### src/rtl/tmds_pkg.sv
// -----------------------------------------------------------------------------
// tmds_pkg
// Shared constants and types for the TMDS output path.
//   SYM_W             : TMDS symbol width (always 10)
//   CTRL_00..CTRL_11  : the four DC-neutral TMDS control symbols
//   IDLE_SYM_DEFAULT  : symbol sent when nothing else is available
//   LAST_BIT          : bit counter value of the final bit in a symbol
//   load_src_e        : where the serializer shift register is refilled from
// -----------------------------------------------------------------------------
package tmds_pkg;

  localparam int SYM_W = 10;

  localparam logic [9:0] CTRL_00 = 10'b1101010100;
  localparam logic [9:0] CTRL_01 = 10'b0010101011;
  localparam logic [9:0] CTRL_10 = 10'b0101010100;
  localparam logic [9:0] CTRL_11 = 10'b1010101011;

  localparam logic [9:0] IDLE_SYM_DEFAULT = CTRL_00;

  localparam logic [3:0] LAST_BIT = 4'd9;

  // Source of the next shift register contents on a given edge.
  typedef enum logic [1:0] {
    SRC_SHIFT  = 2'd0,  // mid-word: keep shifting toward the LSB
    SRC_BUF    = 2'd1,  // word boundary: drain the holding buffer
    SRC_BYPASS = 2'd2,  // word boundary: buffer empty, take i_sym_in directly
    SRC_IDLE   = 2'd3   // word boundary: nothing available, send the idle code
  } load_src_e;

endpackage

### src/rtl/tmds_serializer.sv
// -----------------------------------------------------------------------------
// tmds_serializer
// 10:1 TMDS serializer on the bit-rate clock. Symbols from the encoder are
// accepted through a valid/ready handshake into a one-entry holding buffer
// and shifted out LSB first, one bit per clock. At each word boundary the
// shift register is refilled from the buffer, else straight from the input,
// else with the idle control symbol (which is counted as an underflow).
//
// Ports
//   i_clk           : bit-rate clock, rising edge
//   i_rst_n         : asynchronous active-low reset
//   i_sym_in        : encoded TMDS symbol
//   i_sym_valid     : i_sym_in is valid
//   o_sym_ready     : symbol is accepted on this edge if i_sym_valid is high
//   o_sdata         : serial bit (shift register LSB)
//   o_word_start    : high while o_sdata carries bit 0 of a symbol
//   o_underflow     : one-cycle pulse when the idle symbol was substituted
//   o_underflow_cnt : saturating count of idle substitutions
// -----------------------------------------------------------------------------
module tmds_serializer #(
  parameter int               SYM_W    = tmds_pkg::SYM_W,  // only 10 is supported
  parameter logic [SYM_W-1:0] IDLE_SYM = tmds_pkg::IDLE_SYM_DEFAULT,
  parameter int               UF_W     = 16
) (
  input  logic             i_clk,
  input  logic             i_rst_n,
  input  logic [SYM_W-1:0] i_sym_in,
  input  logic             i_sym_valid,
  output logic             o_sym_ready,
  output logic             o_sdata,
  output logic             o_word_start,
  output logic             o_underflow,
  output logic [UF_W-1:0]  o_underflow_cnt
);

  import tmds_pkg::*;

  // Registered state
  logic [SYM_W-1:0] r_shift;
  logic [3:0]       r_bit_cnt;
  logic [SYM_W-1:0] r_buf;
  logic             r_buf_full;
  logic             r_underflow;
  logic [UF_W-1:0]  r_uf_cnt;

  // Combinational control and next-state values
  logic             w_load;
  logic             w_sym_ready;
  logic             w_accept;
  logic             w_buf_wr;
  logic             w_uf_sat;
  load_src_e        w_src;
  logic [SYM_W-1:0] w_shift_nxt;
  logic [3:0]       w_bit_cnt_nxt;
  logic [SYM_W-1:0] w_buf_nxt;
  logic             w_buf_full_nxt;
  logic             w_underflow_nxt;
  logic [UF_W-1:0]  w_uf_cnt_nxt;

  // The edge that ends the last bit of a word refills the shift register.
  assign w_load = (r_bit_cnt == LAST_BIT);

  // Ready depends only on registers: the buffer has room now, or it is
  // being drained into the shift register on this very edge.
  assign w_sym_ready = !r_buf_full || w_load;
  assign w_accept    = i_sym_valid && w_sym_ready;
  assign w_uf_sat    = &r_uf_cnt;

  // Choose the shift register source, buffer first so ordering is preserved.
  always_comb begin
    if (!w_load) begin
      w_src = SRC_SHIFT;
    end else if (r_buf_full) begin
      w_src = SRC_BUF;
    end else if (i_sym_valid) begin
      w_src = SRC_BYPASS;
    end else begin
      w_src = SRC_IDLE;
    end
  end

  // A bypassed symbol goes straight into the shift register, never the buffer.
  assign w_buf_wr = w_accept && (w_src != SRC_BYPASS);

  // Next shift register, bit counter and underflow bookkeeping.
  always_comb begin
    w_shift_nxt     = {1'b0, r_shift[SYM_W-1:1]};
    w_bit_cnt_nxt   = r_bit_cnt + 4'd1;
    w_underflow_nxt = 1'b0;
    w_uf_cnt_nxt    = r_uf_cnt;
    case (w_src)
      SRC_SHIFT: begin
        w_shift_nxt   = {1'b0, r_shift[SYM_W-1:1]};
        w_bit_cnt_nxt = r_bit_cnt + 4'd1;
      end
      SRC_BUF: begin
        w_shift_nxt   = r_buf;
        w_bit_cnt_nxt = 4'd0;
      end
      SRC_BYPASS: begin
        w_shift_nxt   = i_sym_in;
        w_bit_cnt_nxt = 4'd0;
      end
      SRC_IDLE: begin
        w_shift_nxt     = IDLE_SYM;
        w_bit_cnt_nxt   = 4'd0;
        w_underflow_nxt = 1'b1;
        // Counter sticks at all-ones instead of wrapping.
        if (w_uf_sat) begin
          w_uf_cnt_nxt = r_uf_cnt;
        end else begin
          w_uf_cnt_nxt = r_uf_cnt + {{(UF_W-1){1'b0}}, 1'b1};
        end
      end
      default: begin
        w_shift_nxt     = IDLE_SYM;
        w_bit_cnt_nxt   = 4'd0;
        w_underflow_nxt = 1'b0;
        w_uf_cnt_nxt    = r_uf_cnt;
      end
    endcase
  end

  // Holding buffer: a write on a draining edge refills it (old contents have
  // just moved to the shift register), otherwise a drain empties it.
  always_comb begin
    w_buf_nxt      = r_buf;
    w_buf_full_nxt = r_buf_full;
    if (w_buf_wr) begin
      w_buf_nxt      = i_sym_in;
      w_buf_full_nxt = 1'b1;
    end else if (w_src == SRC_BUF) begin
      w_buf_nxt      = r_buf;
      w_buf_full_nxt = 1'b0;
    end else begin
      w_buf_nxt      = r_buf;
      w_buf_full_nxt = r_buf_full;
    end
  end

  // State registers; reset starts an idle word with an empty buffer.
  always_ff @(posedge i_clk or negedge i_rst_n) begin
    if (!i_rst_n) begin
      r_shift     <= IDLE_SYM;
      r_bit_cnt   <= 4'd0;
      r_buf       <= {SYM_W{1'b0}};
      r_buf_full  <= 1'b0;
      r_underflow <= 1'b0;
      r_uf_cnt    <= {UF_W{1'b0}};
    end else begin
      r_shift     <= w_shift_nxt;
      r_bit_cnt   <= w_bit_cnt_nxt;
      r_buf       <= w_buf_nxt;
      r_buf_full  <= w_buf_full_nxt;
      r_underflow <= w_underflow_nxt;
      r_uf_cnt    <= w_uf_cnt_nxt;
    end
  end

  assign o_sym_ready     = w_sym_ready;
  assign o_sdata         = r_shift[0];
  assign o_word_start    = (r_bit_cnt == 4'd0);
  assign o_underflow     = r_underflow;
  assign o_underflow_cnt = r_uf_cnt;

endmodule

### config.mk
export PLATFORM = ihp-sg13g2
export DESIGN_NAME = tmds_serializer
export DESIGN_NICKNAME = d
export VERILOG_FILES = /design/src/rtl/tmds_pkg.sv /design/src/rtl/tmds_serializer.sv
export SDC_FILE = /design/constraint.sdc
export NUM_CORES = 1
export LEC_CHECK = 0
export BUFFER_PORTS_ARGS = -buffer_cell sg13g2_buf_2
export CAP_MARGIN = 15
export CORE_ASPECT_RATIO = 1.25
export CORE_MARGIN = 20
export CORE_UTILIZATION = 40
export DETAILED_ROUTE_END_ITERATION = 6
export PLACE_DENSITY = 0.66
export SLEW_MARGIN = 0
export SYNTH_ARGS = -nofsm -noshare
export SYNTH_HDL_FRONTEND = slang
export SYNTH_SLANG_ARGS = --single-unit
### constraint.sdc
create_clock -name i_clk -period 3 [get_ports i_clk]
set_clock_uncertainty 0.2 [all_clocks]
set_input_delay 0.3 -clock i_clk [delete_from_list [all_inputs] [get_ports i_clk]]
set_output_delay 0.3 -clock i_clk [all_outputs]
set_load 0.05 [all_outputs]
==> results.rst, run 1 <==
.. list-table::
   :header-rows: 1

   * - Metric
     - Value
   * - Outcome
     - finished, final reports clean
   * - Rel. slew slack
     - 86.7%
   * - Depth of the worst register-to-register path
     - 5
   * - Min-Delay Path Class
     - flip-flop to flip-flop
   * - Hold_sp
     - r_shift[5]
   * - Min Clock Period, post-route
     - 1.63 ns
   * - First-pass GRT wire length
     - 8.44 mm
   * - Fraction of layout instances using a drive strength above 1
     - 20.9%
   * - Ranking of synthesized cells by instance count
     - dfrbpq_1 (42), a21oi_1 (14), mux2_1 (12)
   * - Number of antenna violations at the first check in global routing
     - 0
   * - Classification of the worst setup path
     - flip-flop to flip-flop
   * - Clock transition at the register clock pins on the worst setup and hold paths after CTS
     - 0.04 ns
   * - Number of hold violations in the final report
     - 0
   * - Port buffer count
     - 32
   * - Via/cell ratio
     - 6.09
   * - Ports
     - 33
   * - Vias in the first global route
     - 1422
   * - Gpl congestion
     - 0.481
   * - Metal3 Wirelength
     - 2.46 mm
   * - Top-count cell post-synth
     - dfrbpq_1
   * - Crit. End Element
     - flip-flop
   * - Global-route congestion overflow total
     - 0
   * - Area enclosed by the die boundary
     - 17400 µm²
   * - Setup_tns
     - 0 ns
   * - Maximum clock insertion buffer count
     - 2
   * - Number of max-fanout violations in the final report
     - 0
   * - Mapped Avg Cell Area
     - 20.8 µm²
   * - Element type at the critical path start
     - flip-flop
   * - Signal arrival time at the worst endpoint
     - 1.54 ns
   * - Post-CTS sizing
     - 0
   * - CTS sink cnt
     - 42
   * - Die boundary height
     - 143 µm
   * - Area of the mapped netlist
     - 3370 µm²
   * - # diodes
     - 0
   * - Internal Dissipation
     - 1.01 mW
   * - Library cell used as clock root buffer
     - buf_4
   * - Switching component of the power
     - 218 µW
   * - DRT Pass-1 Iters
     - 4
   * - Critical path peak fanout
     - 7
   * - FF+latch count, synth
     - 42
   * - Sequential share of power
     - 69.0%
   * - DRC errors left
     - 0
   * - Area Overhead vs Synth
     - 14.5%
   * - Fin. max-slew vios
     - 0
   * - TritonCTS buffer count
     - 9
   * - Maximum clock rate
     - 0.612 GHz
   * - Worst endpoint required time
     - 2.91 ns
   * - Peak supply drop
     - 4.39 mV
   * - Endpoint of the worst hold-timing path
     - r_shift[4]
   * - Ratio of total power to cell area
     - 319 nW/µm²
   * - Synth top area share
     - 61.1%
   * - Number of warnings reported in the yosys synthesis log
     - 1
   * - Dominant combinational cell family by area after synthesis
     - simple AND/OR/NAND/NOR gates
   * - Deepest level of the CTS H-tree
     - 3
   * - Leakage Power
     - 280 nW
   * - Distinct cell type count of the synthesized netlist
     - 28
   * - Total half-perimeter wirelength after legalization and detailed placement
     - 4.03 mm
   * - Synthesized-area fraction occupied by xor and xnor cells
     - 4.31%
   * - Fin crit share
     - 54.4%
   * - Unrepaired setup endpoints after global routing
     - false
   * - Post-DRT Antenna Nets
     - 0
   * - Number of nets in the final layout
     - 224
   * - Total routing resource utilization after global routing
     - 4.53%
   * - Effective utilization at floorplan
     - 42.0%
   * - Post-synthesis compound-gate area fraction
     - 8.94%
   * - Transition time at the pin with the least slew margin
     - 0.333 ns
   * - Wirelength per Cell
     - 24.9 µm
   * - Sequential cell area fraction in the yosys report
     - 61.1%
   * - Clock insertion delay at the later pin of the skew report
     - 0.23 ns
   * - WL Metal2
     - 2.88 mm
   * - Wire length on Metal4
     - 9 µm
   * - Worst setup margin
     - 1.37 ns
   * - Clock network fraction of design power
     - 19.6%
   * - Post-placement cell count
     - 200
   * - Slack of the worst reg-to-reg path
     - 1.37 ns
   * - Fraction of power consumed by combinational cells
     - 11.4%
   * - Start of the worst register-to-register path
     - r_bit_cnt[2]
   * - Filler cells
     - 460
   * - Total of max-cap violations
     - 0
   * - Post-synth top flop
     - dfrbpq_1
   * - Worst Hold Path Cells
     - 1
   * - Worst R2R End
     - r_buf[4]
   * - CTS tree
     - done
   * - Area occupied by multi-input gates
     - 1240 µm²
   * - Pin count of the biggest net entering global routing
     - 9
   * - Fraction of the mapped netlist area in simple logic gates
     - 17.1%
   * - First-iteration detailed-routing DRC count
     - 57
   * - Number of placement rows
     - 26
   * - Synth area leaders
     - dfrbpq_1 (61%), mux2_1 (6.5%), a21oi_1 (3.8%)
   * - Core Region
     - 8020 µm²
   * - Vias
     - 1309
   * - Area used by sequential logic in the layout
     - 2060 µm²
   * - Switching Share
     - 17.7%
   * - Number of hold buffers added after CTS
     - 0
   * - Horizontal extent of the die
     - 122 µm
   * - Largest area contributor in the netlist
     - dfrbpq_1
   * - Detailed Route WL
     - 5.35 mm
   * - Dpl ws
     - 1.37 ns
   * - Tap cell count
     - 0
   * - Multiplexer share of the synthesized area
     - 6.47%
   * - Synthesized instance count
     - 162
   * - Number of nets in the synthesized netlist
     - 175
   * - Top routing layer in use
     - Metal4
   * - Post-route non-filler standard cell count
     - 215
   * - # Post-CTS Setup Buffers
     - 0
   * - Finish-stage setup viols
     - 0
## metrics by stage
stage,instance area (µm²),power (mW),utilization [%],hold WS (ns)
2_1_floorplan,3370,0.955,-,0.0347
3_3_place_gp,3690,0.994,46.1,0.0427
3_5_place_dp,3690,0.997,46.1,0.0453
4_1_cts,3860,1.24,48.1,0.0556
5_1_grt,3860,1.27,48.1,0.0471
6_report,3860,1.23,48.1,0.0566
## worst max-delay path, stage by stage (launching register included)
cell	delay [ns]
dfrbpq_1	0.21
nand2b_2	0.18
o21ai_1	0.19
nand3_1	0.34
buf_1	0.22
mux2_1	0.17
## placed cells by master (no fill, tap or decap), types with 4 or more instances in the layout
| master | instances |
|---|---|
| dfrbpq_1 | 42 |
| buf_2 | 32 |
| a21oi_1 | 14 |
| mux2_1 | 12 |
| inv_1 | 12 |
| buf_1 | 10 |
| o21ai_1 | 9 |
| buf_4 | 9 |
| nor2_1 | 8 |
| nand2b_1 | 7 |
| nand4_1 | 7 |
| nand2_1 | 6 |
| xnor2_1 | 6 |
| or2_1 | 5 |
| and2_1 | 5 |
| xor2_1 | 4 |
| a221oi_1 | 4 |
| nor4_1 | 4 |
| nand3_1 | 4 |
## layer usage
layer,up-vias,global-route usage [%]
Metal5,-,0
Metal1,710,-
Metal3,4,7.91
Metal2,595,10.5
Metal4,0,0
## how the worst max path moves through the flow
stage | start | end | slack, ns
floorplan | r_bit_cnt[2] | r_buf[1] | 1.35
global placement | r_bit_cnt[2] | r_buf[8] | 1.43
detailed placement | r_bit_cnt[2] | r_buf[4] | 1.37
CTS | r_bit_cnt[2] | r_buf[4] | 1.36
global route | r_bit_cnt[2] | r_buf[4] | 1.24
finish | r_bit_cnt[2] | r_buf[4] | 1.37
## kinds of logic (layout without fill, tap and decap cells)
logic type	Yosys count	in the layout
simple gates	58	58
flops	42	42
compound gates	30	30
mux	12	12
xor+xnor	10	10
buf+inv	10	63
## power groups by stage
stage / Clock, mW / Sequential [mW] / Combinational, mW
4_1_cts: 0.250 / 0.849 / 0.142
6_report: 0.241 / 0.849 / 0.140
2_1_floorplan: 0 / 0.869 / 0.0858
3_3_place_gp: 0 / 0.857 / 0.138
3_5_place_dp: 0 / 0.857 / 0.139
5_1_grt: 0.267 / 0.852 / 0.155
## state kept, by name (all words and copies together), names as in the netlist
register	count
o_underflow_cnt	16
r_shift	10
r_buf_full	1
r_bit_cnt	4
o_underflow	1
r_buf	10
## area by class of cell
cell class,instances,area share (%)
sequential,42,53.3
clock buffer,9,3.39
inverter,6,0.847
clock inverter,6,0.847
multi-input combinational,110,32.2
timing repair buffer,42,9.41
No activity file was read; power rests on OpenSTA's default activity.
==> run 2, diff against run 1 <==
Settings changed: ABC_AREA from default to 1, PLACE_DENSITY 0.66 to 0.68.
Clock period 3 ns to 1.45 ns, I/O delays scaled along.
==> run 2 against run 1 <==
  * Global-route usage grew 0.34 points
  * Fmax increased by 3.0%
  * Cell count is 38% higher
  * Critical endpoint is now o_underflow_cnt[0]
  * First-iteration DRC count is 25% higher
  * Critical path depth up 5
  * Combinational power up 110%
  * Setup slack worse by 1.5 ns
  * The run now ends with negative setup slack unresolved
  * Largest cell class unchanged
  * Area after synthesis rose by 7.2%
  * Utilization grew 4.9 points
  * Register-to-register slack lost 1.5 ns
==> results.rst, run 2 <==
.. list-table::
   :header-rows: 1

   * - Metric
     - Value
   * - Outcome
     - complete, but fails checks
   * - Violated checks
     - negative setup slack
   * - Metal3 Wirelength
     - 2.60 mm (+5.8%)
   * - Fin. max-slew vios
     - 0 (unchanged)
   * - FF+latch count, synth
     - 42 (unchanged)
   * - Clock insertion delay at the later pin of the skew report
     - 0.23 ns (about the same)
   * - Peak per-stage delay on the critical path
     - 0.19 ns (-0.15 ns)
   * - Number of nets in the final layout
     - 306 (+37%)
   * - Total of max-cap violations
     - 0 (unchanged)
   * - Maximum clock insertion buffer count
     - 2 (unchanged)
   * - Most frequent cells in the layout
     - buf_2 (39), dfrbpq_1 (38), buf_1 (34)
   * - Critical path peak fanout
     - 8 (+1)
   * - Unrepaired setup endpoints after global routing
     - true
   * - Setup_tns
     - -1.80 ns (-1.80 ns)
   * - Port buffer count
     - 32 (unchanged)
   * - Largest area contributor in the netlist
     - dfrbpq_1
   * - Wire length on Metal4
     - 37 µm (+310%)
   * - Via/cell ratio
     - 5.31 (-13%)
   * - Effective utilization at floorplan
     - 41.9% (-0.11 points)
   * - Finish-stage setup viols
     - 16 (+16)
   * - TritonCTS buffer count
     - 9 (unchanged)
   * - Slowest-stage cell, CP
     - dfrbpq_2
   * - Min-Delay Path Class
     - flip-flop to flip-flop
   * - Filler cells
     - 492 (+7.0%)
   * - Crit. End Element
     - flip-flop
   * - Number of antenna violations at the first check in global routing
     - 0 (unchanged)
   * - Post-placement cell count
     - 269 (+35%)
   * - Wirelength per Cell
     - 20.7 µm (-17%)
   * - DRC errors left
     - 0 (unchanged)
   * - Top-count cell post-synth
     - dfrbpq_1
   * - Leading cell type in the layout, fill and taps excluded
     - buf_2
   * - Post-route non-filler standard cell count
     - 297 (+38%)
   * - DRT Pass-1 Iters
     - 4 (unchanged)
   * - Library cell used as clock root buffer
     - buf_4
   * - CTS sink cnt
     - 42 (unchanged)
   * - Synthesized instance count
     - 203 (+25%)
   * - Area occupied by multi-input gates
     - 1360 µm² (+9.8%)
   * - Cells along the critical path
     - nand2_2, nor3_2, nand4_1, nor3_2, nand3_1, nor3_2, nand3_1, buf_2, nand3_1, nand2_2
   * - Slack of the worst reg-to-reg path
     - -0.14 ns (-1.50 ns)
   * - Signal arrival time at the worst endpoint
     - 1.51 ns (-0.03 ns)
   * - Area used by sequential logic in the layout
     - 2060 µm² (+0.35%)
   * - Detailed Route WL
     - 6.14 mm (+15%)
   * - Vias
     - 1577 (+20%)
   * - Mapped Avg Cell Area
     - 17.8 µm² (-14%)
   * - Number of max-fanout violations in the final report
     - 0 (unchanged)
   * - Gpl congestion
     - 0.495 (+3.1%)
   * - First-iteration detailed-routing DRC count
     - 71 (+25%)
   * - Total routing resource utilization after global routing
     - 4.87% (+0.34 points)
   * - Ratio of total power to cell area
     - 556 nW/µm² (+74%)
   * - Clock transition at the register clock pins on the worst setup and hold paths after CTS
     - 0.05 ns (about the same)
   * - First-pass GRT wire length
     - 9.86 mm (+17%)
   * - Element type at the critical path start
     - flip-flop
   * - Leakage Power
     - 279 nW (-0.40%)
   * - CTS tree
     - done
   * - # diodes
     - 0 (unchanged)
   * - Rel. slew slack
     - 90.9% (+4.2 points)
   * - Tap cell count
     - 0 (unchanged)
   * - WL Metal2
     - 3.50 mm (+21%)
   * - Classification of the worst setup path
     - flip-flop to flip-flop
   * - Number of warnings reported in the yosys synthesis log
     - 1 (unchanged)
   * - Number of hold violations in the final report
     - 0 (unchanged)
   * - Max reg flops
     - 16 (unchanged)
   * - Post-synth top flop
     - dfrbpq_1
   * - Maximum clock rate
     - 0.631 GHz (+3.0%)
   * - Fraction of layout instances using a drive strength above 1
     - 30.6% (+9.7 points)
   * - Min Clock Period, post-route
     - 1.59 ns (-0.0476 ns)
   * - Global-route congestion overflow total
     - 0 (unchanged)
   * - Sequential cell area fraction in the yosys report
     - 57.0% (-4.1 points)
   * - Peak supply drop
     - 12.8 mV (+190%)
   * - Fin crit share
     - 109% (+55 points)
   * - Number of placement rows
     - 27 (+3.8%)
   * - Area Overhead vs Synth
     - 26.6%
   * - Horizontal extent of the die
     - 125 µm (+2.4%)
   * - Synth area leaders
     - dfrbpq_1 (57%), nand2_2 (6.6%), nand3_1 (4.8%)
   * - Transition time at the pin with the least slew margin
     - 0.229 ns (-0.104 ns)
   * - Worst endpoint required time
     - 1.37 ns (-1.54 ns)
   * - Die boundary height
     - 146 µm (+2.6%)
   * - Core Region
     - 8620 µm² (+7.5%)
   * - Vias in the first global route
     - 1631 (+15%)
   * - Ports
     - 33 (unchanged)
   * - Dpl ws
     - -0.157 ns (-1.53 ns)
   * - Area enclosed by the die boundary
     - 18300 µm² (+5.0%)
   * - Total half-perimeter wirelength after legalization and detailed placement
     - 4.64 mm (+15%)
   * - Ranking of synthesized cells by instance count
     - dfrbpq_1 (42), inv_1 (26), nand2_2 (22)
   * - Area of the mapped netlist
     - 3610 µm² (+7.2%)
   * - Number of nets in the synthesized netlist
     - 216 (+23%)
   * - Synth top area share
     - 57.0% (-4.1 points)
   * - Worst setup margin
     - -0.135 ns (-1.50 ns)
   * - Distinct cell type count of the synthesized netlist
     - 24 (-14%)
   * - Deepest level of the CTS H-tree
     - 3 (unchanged)
   * - Pin count of the biggest net entering global routing
     - 9 (unchanged)
   * - Post-DRT Antenna Nets
     - 0 (unchanged)
==> run 2: changes by cell type after synthesis, sizes merged, moves of 5 or more <==
cell    delta
nand2b     -8
o21ai      +6
nand4      -5
or2        -5
nor3       +5
and2       -5
inv       +20
nand2     +36
mux2       -7
nand3     +15
a21oi     -11
==> run 2: power breakdown <==
group	switching, mW	internal (mW)
clock network	0.267	0.240
logic	0.149	0.139
registers	0.0362	1.71
total	0.453	2.09
==> run 2: critical path, delay by kind of cell (launching register included) <==
| family | cells | cell delay [ns] |
|---|---|---|
| flip-flops | 1 | 0.19 |
| buffers and inverters | 1 | 0.16 |
| AND/OR/NAND/NOR | 9 | 0.91 |
==> run 2: logic make-up (layout without fill, tap and decap cells) <==
family | Yosys count | in the layout | synth area share (%)
buffers and inverters | 34 | 128 | 6.38
flip-flops | 42 | 42 | 57.0
XOR/XNOR | 9 | 9 | 3.62
AO/OA/AOI/OAI | 31 | 31 | 9.09
multiplexers | 5 | 5 | 2.51
AND/OR/NAND/NOR | 82 | 82 | 21.4
==> run 2: timing repair <==
action	CTS	global route
pin swaps	1	2
endpoints found under the setup margin	16	26
hold buffers	12	0
endpoints found under the hold margin	23	0
setup buffers	2	2
resized for setup	5	9
==> run 2: final timing paths <==
kind	start	endpoint	cells after the start
worst min register to register	r_buf[6]	r_shift[6]	1
worst min-delay path	r_buf[6]	r_shift[6]	1
min in group asynchronous	i_rst_n	o_underflow_cnt[9]	2
max in group asynchronous	i_rst_n	r_bit_cnt[3]	4
worst max-delay path	o_underflow_cnt[1]	o_underflow_cnt[0]	10
worst max register to register	o_underflow_cnt[1]	o_underflow_cnt[0]	10
==> run 2: area by class of cell <==
type	instances	share of cell area (%)
sequential	42	45.2
multi-input combinational	127	29.8
timing repair buffer	87	18.3
inverter	26	3.21
clock buffer	9	2.86
clock inverter	6	0.714
==> run 2: routing by layer <==
metal | up-vias | part of all wire, % | track usage, %
Metal2 | 673 | 57 | 13.0
Metal5 | - | 0 | 0
Metal1 | 898 | - | -
Metal3 | 6 | 42 | 7.21
Metal4 | 0 | 0.60 | 0
==> run 2: stage by stage <==
stage	total power [mW]	utilization, %	instance area, µm²	hold WS, ns
3_5_place_dp	2.03	48.3	4160	0.0752
4_1_cts	2.55	52.7	4550	0.0889
5_1_grt	2.64	53.0	4570	0.103
3_3_place_gp	2.02	48.3	4160	0.0749
6_report	2.54	53.0	4570	0.0857
2_1_floorplan	1.93	-	3630	0.0264
==> run 3, diff against run 2 <==
Settings changed: TNS_END_PERCENT from default to 30.
==> run 3 against run 2 <==
  * The flow still finishes with violations (negative setup slack)
  * Hold slack worse by 0.073 ns
  * Critical path depth is 1 higher
  * Design area is 0.91% higher
  * Sequential power hardly changed
  * Clock power hardly changed
  * Utilization is 0.48 points higher
  * Sequential cell count stayed put
  * Critical path type unchanged
  * Largest cell class unchanged
  * Largest power group unchanged
==> results.rst, run 3 (same netlist as run 2, synthesis figures left out) <==
.. list-table::
   :header-rows: 1

   * - Metric
     - Value
   * - Area enclosed by the die boundary
     - 18300 µm² (unchanged)
   * - Detailed Route WL
     - 6.12 mm (-0.21%)
   * - CTS sink cnt
     - 42 (unchanged)
   * - Fin. max-slew vios
     - 0 (unchanged)
   * - Signal arrival time at the worst endpoint
     - 1.49 ns (-0.02 ns)
   * - Grt Metal3 use
     - 7.40% (+0.19 points)
   * - Leakage Power
     - 281 nW (+0.72%)
   * - Clock insertion delay at the later pin of the skew report
     - 0.23 ns (about the same)
   * - Total half-perimeter wirelength after legalization and detailed placement
     - 4.53 mm (-2.3%)
   * - First-pass GRT wire length
     - 9.87 mm (about the same)
   * - Via/cell ratio
     - 5.35 (+0.76%)
   * - Horizontal extent of the die
     - 125 µm (unchanged)
   * - Unrepaired setup endpoints after global routing
     - true
   * - Depth of the worst register-to-register path
     - 11 (+1)
   * - Port buffer count
     - 32 (unchanged)
   * - Post-route non-filler standard cell count
     - 300 (+1.0%)
   * - Clock transition at the register clock pins on the worst setup and hold paths after CTS
     - 0.04 ns (about the same)
   * - Violated checks
     - negative setup slack
   * - First-iteration detailed-routing DRC count
     - 55 (-23%)
   * - Tap cell count
     - 0 (unchanged)
   * - Min-Delay Path Class
     - primary input to flip-flop
   * - Pin count of the biggest net entering global routing
     - 9 (unchanged)
   * - Area Overhead vs Synth
     - 27.8%
   * - Global-route congestion overflow total
     - 0 (unchanged)
   * - Critical path peak fanout
     - 3 (-5)
   * - Peak supply drop
     - 10.6 mV (-17%)
   * - Wire length on Metal4
     - 187 µm (+410%)
   * - Transition time at the pin with the least slew margin
     - 0.231 ns (+0.00221 ns)
   * - Number of hold violations in the final report
     - 0 (unchanged)
   * - Metal2 Usage GRT
     - 12.8% (-0.20 points)
   * - Maximum clock rate
     - 0.637 GHz (+1.0%)
   * - Finish-stage setup viols
     - 16 (unchanged)
   * - Worst Hold Path Cells
     - 3 (+2)
   * - Total routing resource utilization after global routing
     - 4.88% (+0.011 points)
   * - Start of the worst register-to-register path
     - o_underflow_cnt[1]
   * - Metal3 Wirelength
     - 2.65 mm (+1.8%)
   * - Element type at the critical path start
     - flip-flop
   * - Total of max-cap violations
     - 0 (unchanged)
   * - Slack of the worst reg-to-reg path
     - -0.12 ns (+0.02 ns)
   * - Gpl congestion
     - 0.494 (-0.36%)
   * - Crit. End Element
     - flip-flop
   * - CTS tree
     - done
   * - Die boundary height
     - 146 µm (unchanged)
   * - Worst R2R End
     - o_underflow_cnt[14]
   * - Min Clock Period, post-route
     - 1.57 ns (-0.0163 ns)
   * - Effective utilization at floorplan
     - 41.9% (unchanged)
   * - DRC errors left
     - 0 (unchanged)
   * - Core Region
     - 8620 µm² (unchanged)
   * - Number of placement rows
     - 27 (unchanged)
   * - Fin crit share
     - 108% (-1.1 points)
   * - Hold_sp
     - i_sym_valid
   * - Fraction of layout instances using a drive strength above 1
     - 30.3% (-0.31 points)
   * - WL Metal2
     - 3.29 mm (-6.0%)
   * - DRT Pass-1 Iters
     - 4 (unchanged)
   * - Ratio of total power to cell area
     - 553 nW/µm² (-0.55%)
   * - Top Usage Layer GRT
     - Metal2
   * - Classification of the worst setup path
     - flip-flop to flip-flop
   * - Leading cell type in the layout, fill and taps excluded
     - buf_2
   * - Grt Metal4 use
     - 0% (unchanged)
   * - Max reg flops
     - 16 (unchanged)
   * - Number of max-fanout violations in the final report
     - 0 (unchanged)
   * - Library cell used as clock root buffer
     - buf_4
   * - Core occupancy in the finished layout
     - 53.5% (+0.48 points)
   * - Setup_tns
     - -1.67 ns (+0.130 ns)
   * - Wirelength per Cell
     - 20.4 µm (-1.2%)
   * - Vias
     - 1605 (+1.8%)
   * - Number of antenna violations at the first check in global routing
     - 0 (unchanged)
   * - Vias in the first global route
     - 1676 (+2.8%)
   * - Worst endpoint required time
     - 1.37 ns (about the same)
   * - Outcome
     - complete, but fails checks
   * - Rel. slew slack
     - 90.8% (about the same)
   * - Number of nets in the final layout
     - 309 (+0.98%)
   * - Worst setup margin
     - -0.119 ns (+0.0163 ns)
   * - TritonCTS buffer count
     - 9 (unchanged)
   * - Ports
     - 33 (unchanged)
   * - Critical path startpoint
     - o_underflow_cnt[1]
   * - Deepest level of the CTS H-tree
     - 3 (unchanged)
   * - Dpl ws
     - -0.134 ns (+0.0226 ns)
   * - # diodes
     - 0 (unchanged)
   * - Post-DRT Antenna Nets
     - 0 (unchanged)
   * - Maximum clock insertion buffer count
     - 2 (unchanged)
   * - Post-placement cell count
     - 270 (+0.37%)
   * - Most frequent cells in the layout
     - buf_2 (39), dfrbpq_1 (37), buf_1 (34)
   * - Endpoint of the worst hold-timing path
     - o_underflow
run 3: worst max-delay path by stage:
stage	endpoint	slack, ns	depth (start not counted)
floorplan	o_underflow_cnt[9]	-0.47	12
global placement	o_underflow_cnt[13]	-0.09	11
detailed placement	o_underflow_cnt[13]	-0.13	11
CTS	o_underflow_cnt[4]	-0.12	11
global route	o_underflow_cnt[8]	-0.28	11
finish	o_underflow_cnt[14]	-0.12	11
run 3: report_power, final:
group          total [mW]  internal [mW]  switching [mW]
registers            1.75           1.71          0.0365
clock network       0.510          0.240           0.270
logic               0.293          0.145           0.148
total                2.55           2.10           0.454
run 3: timing repair:
item                                   in CTS  in global routing
endpoints found under the hold margin      23                  0
hold buffers                               11                  0
resized for setup                           3                  8
setup buffers                               2                  2
setup endpoints to repair                  17                 35
run 3: worst max-delay path: stages (launching register included):
cell and delay (ns):
dfrbpq_2 0.19, nand2_2 0.06, nor3_2 0.08, nand4_1 0.16
nor3_2 0.11, nand3_1 0.13, nor3_2 0.10, buf_1 0.09
buf_1 0.09, nand3_1 0.10, nor3_1 0.10, nor2b_1 0.05
run 3: metrics by stage:
stage | instance area (µm²) | hold WS, ns | power (mW)
4_1_cts | 4580 | 0.0301 | 2.56
3_5_place_dp | 4210 | 0.0471 | 2.04
6_report | 4610 | 0.0129 | 2.55
3_3_place_gp | 4210 | 0.0452 | 2.03
5_1_grt | 4610 | 0.0190 | 2.64
2_1_floorplan | 3620 | 0.0264 | 1.93
run 3: layout make-up:
cell class                 instances  area [µm²]
fill                             471        4010
sequential                        42        2070
multi-input combinational        127        1340
timing repair buffer              90         894
inverter                          26         149
clock buffer                       9         131
clock inverter                     6        32.7
run 3: layer usage:
layer / vias to the layer above / part of all wire, %
Metal4: 0 / 3.1
Metal3: 26 / 43
Metal1: 901 / -
Metal2: 678 / 54
Metal5: - / 0
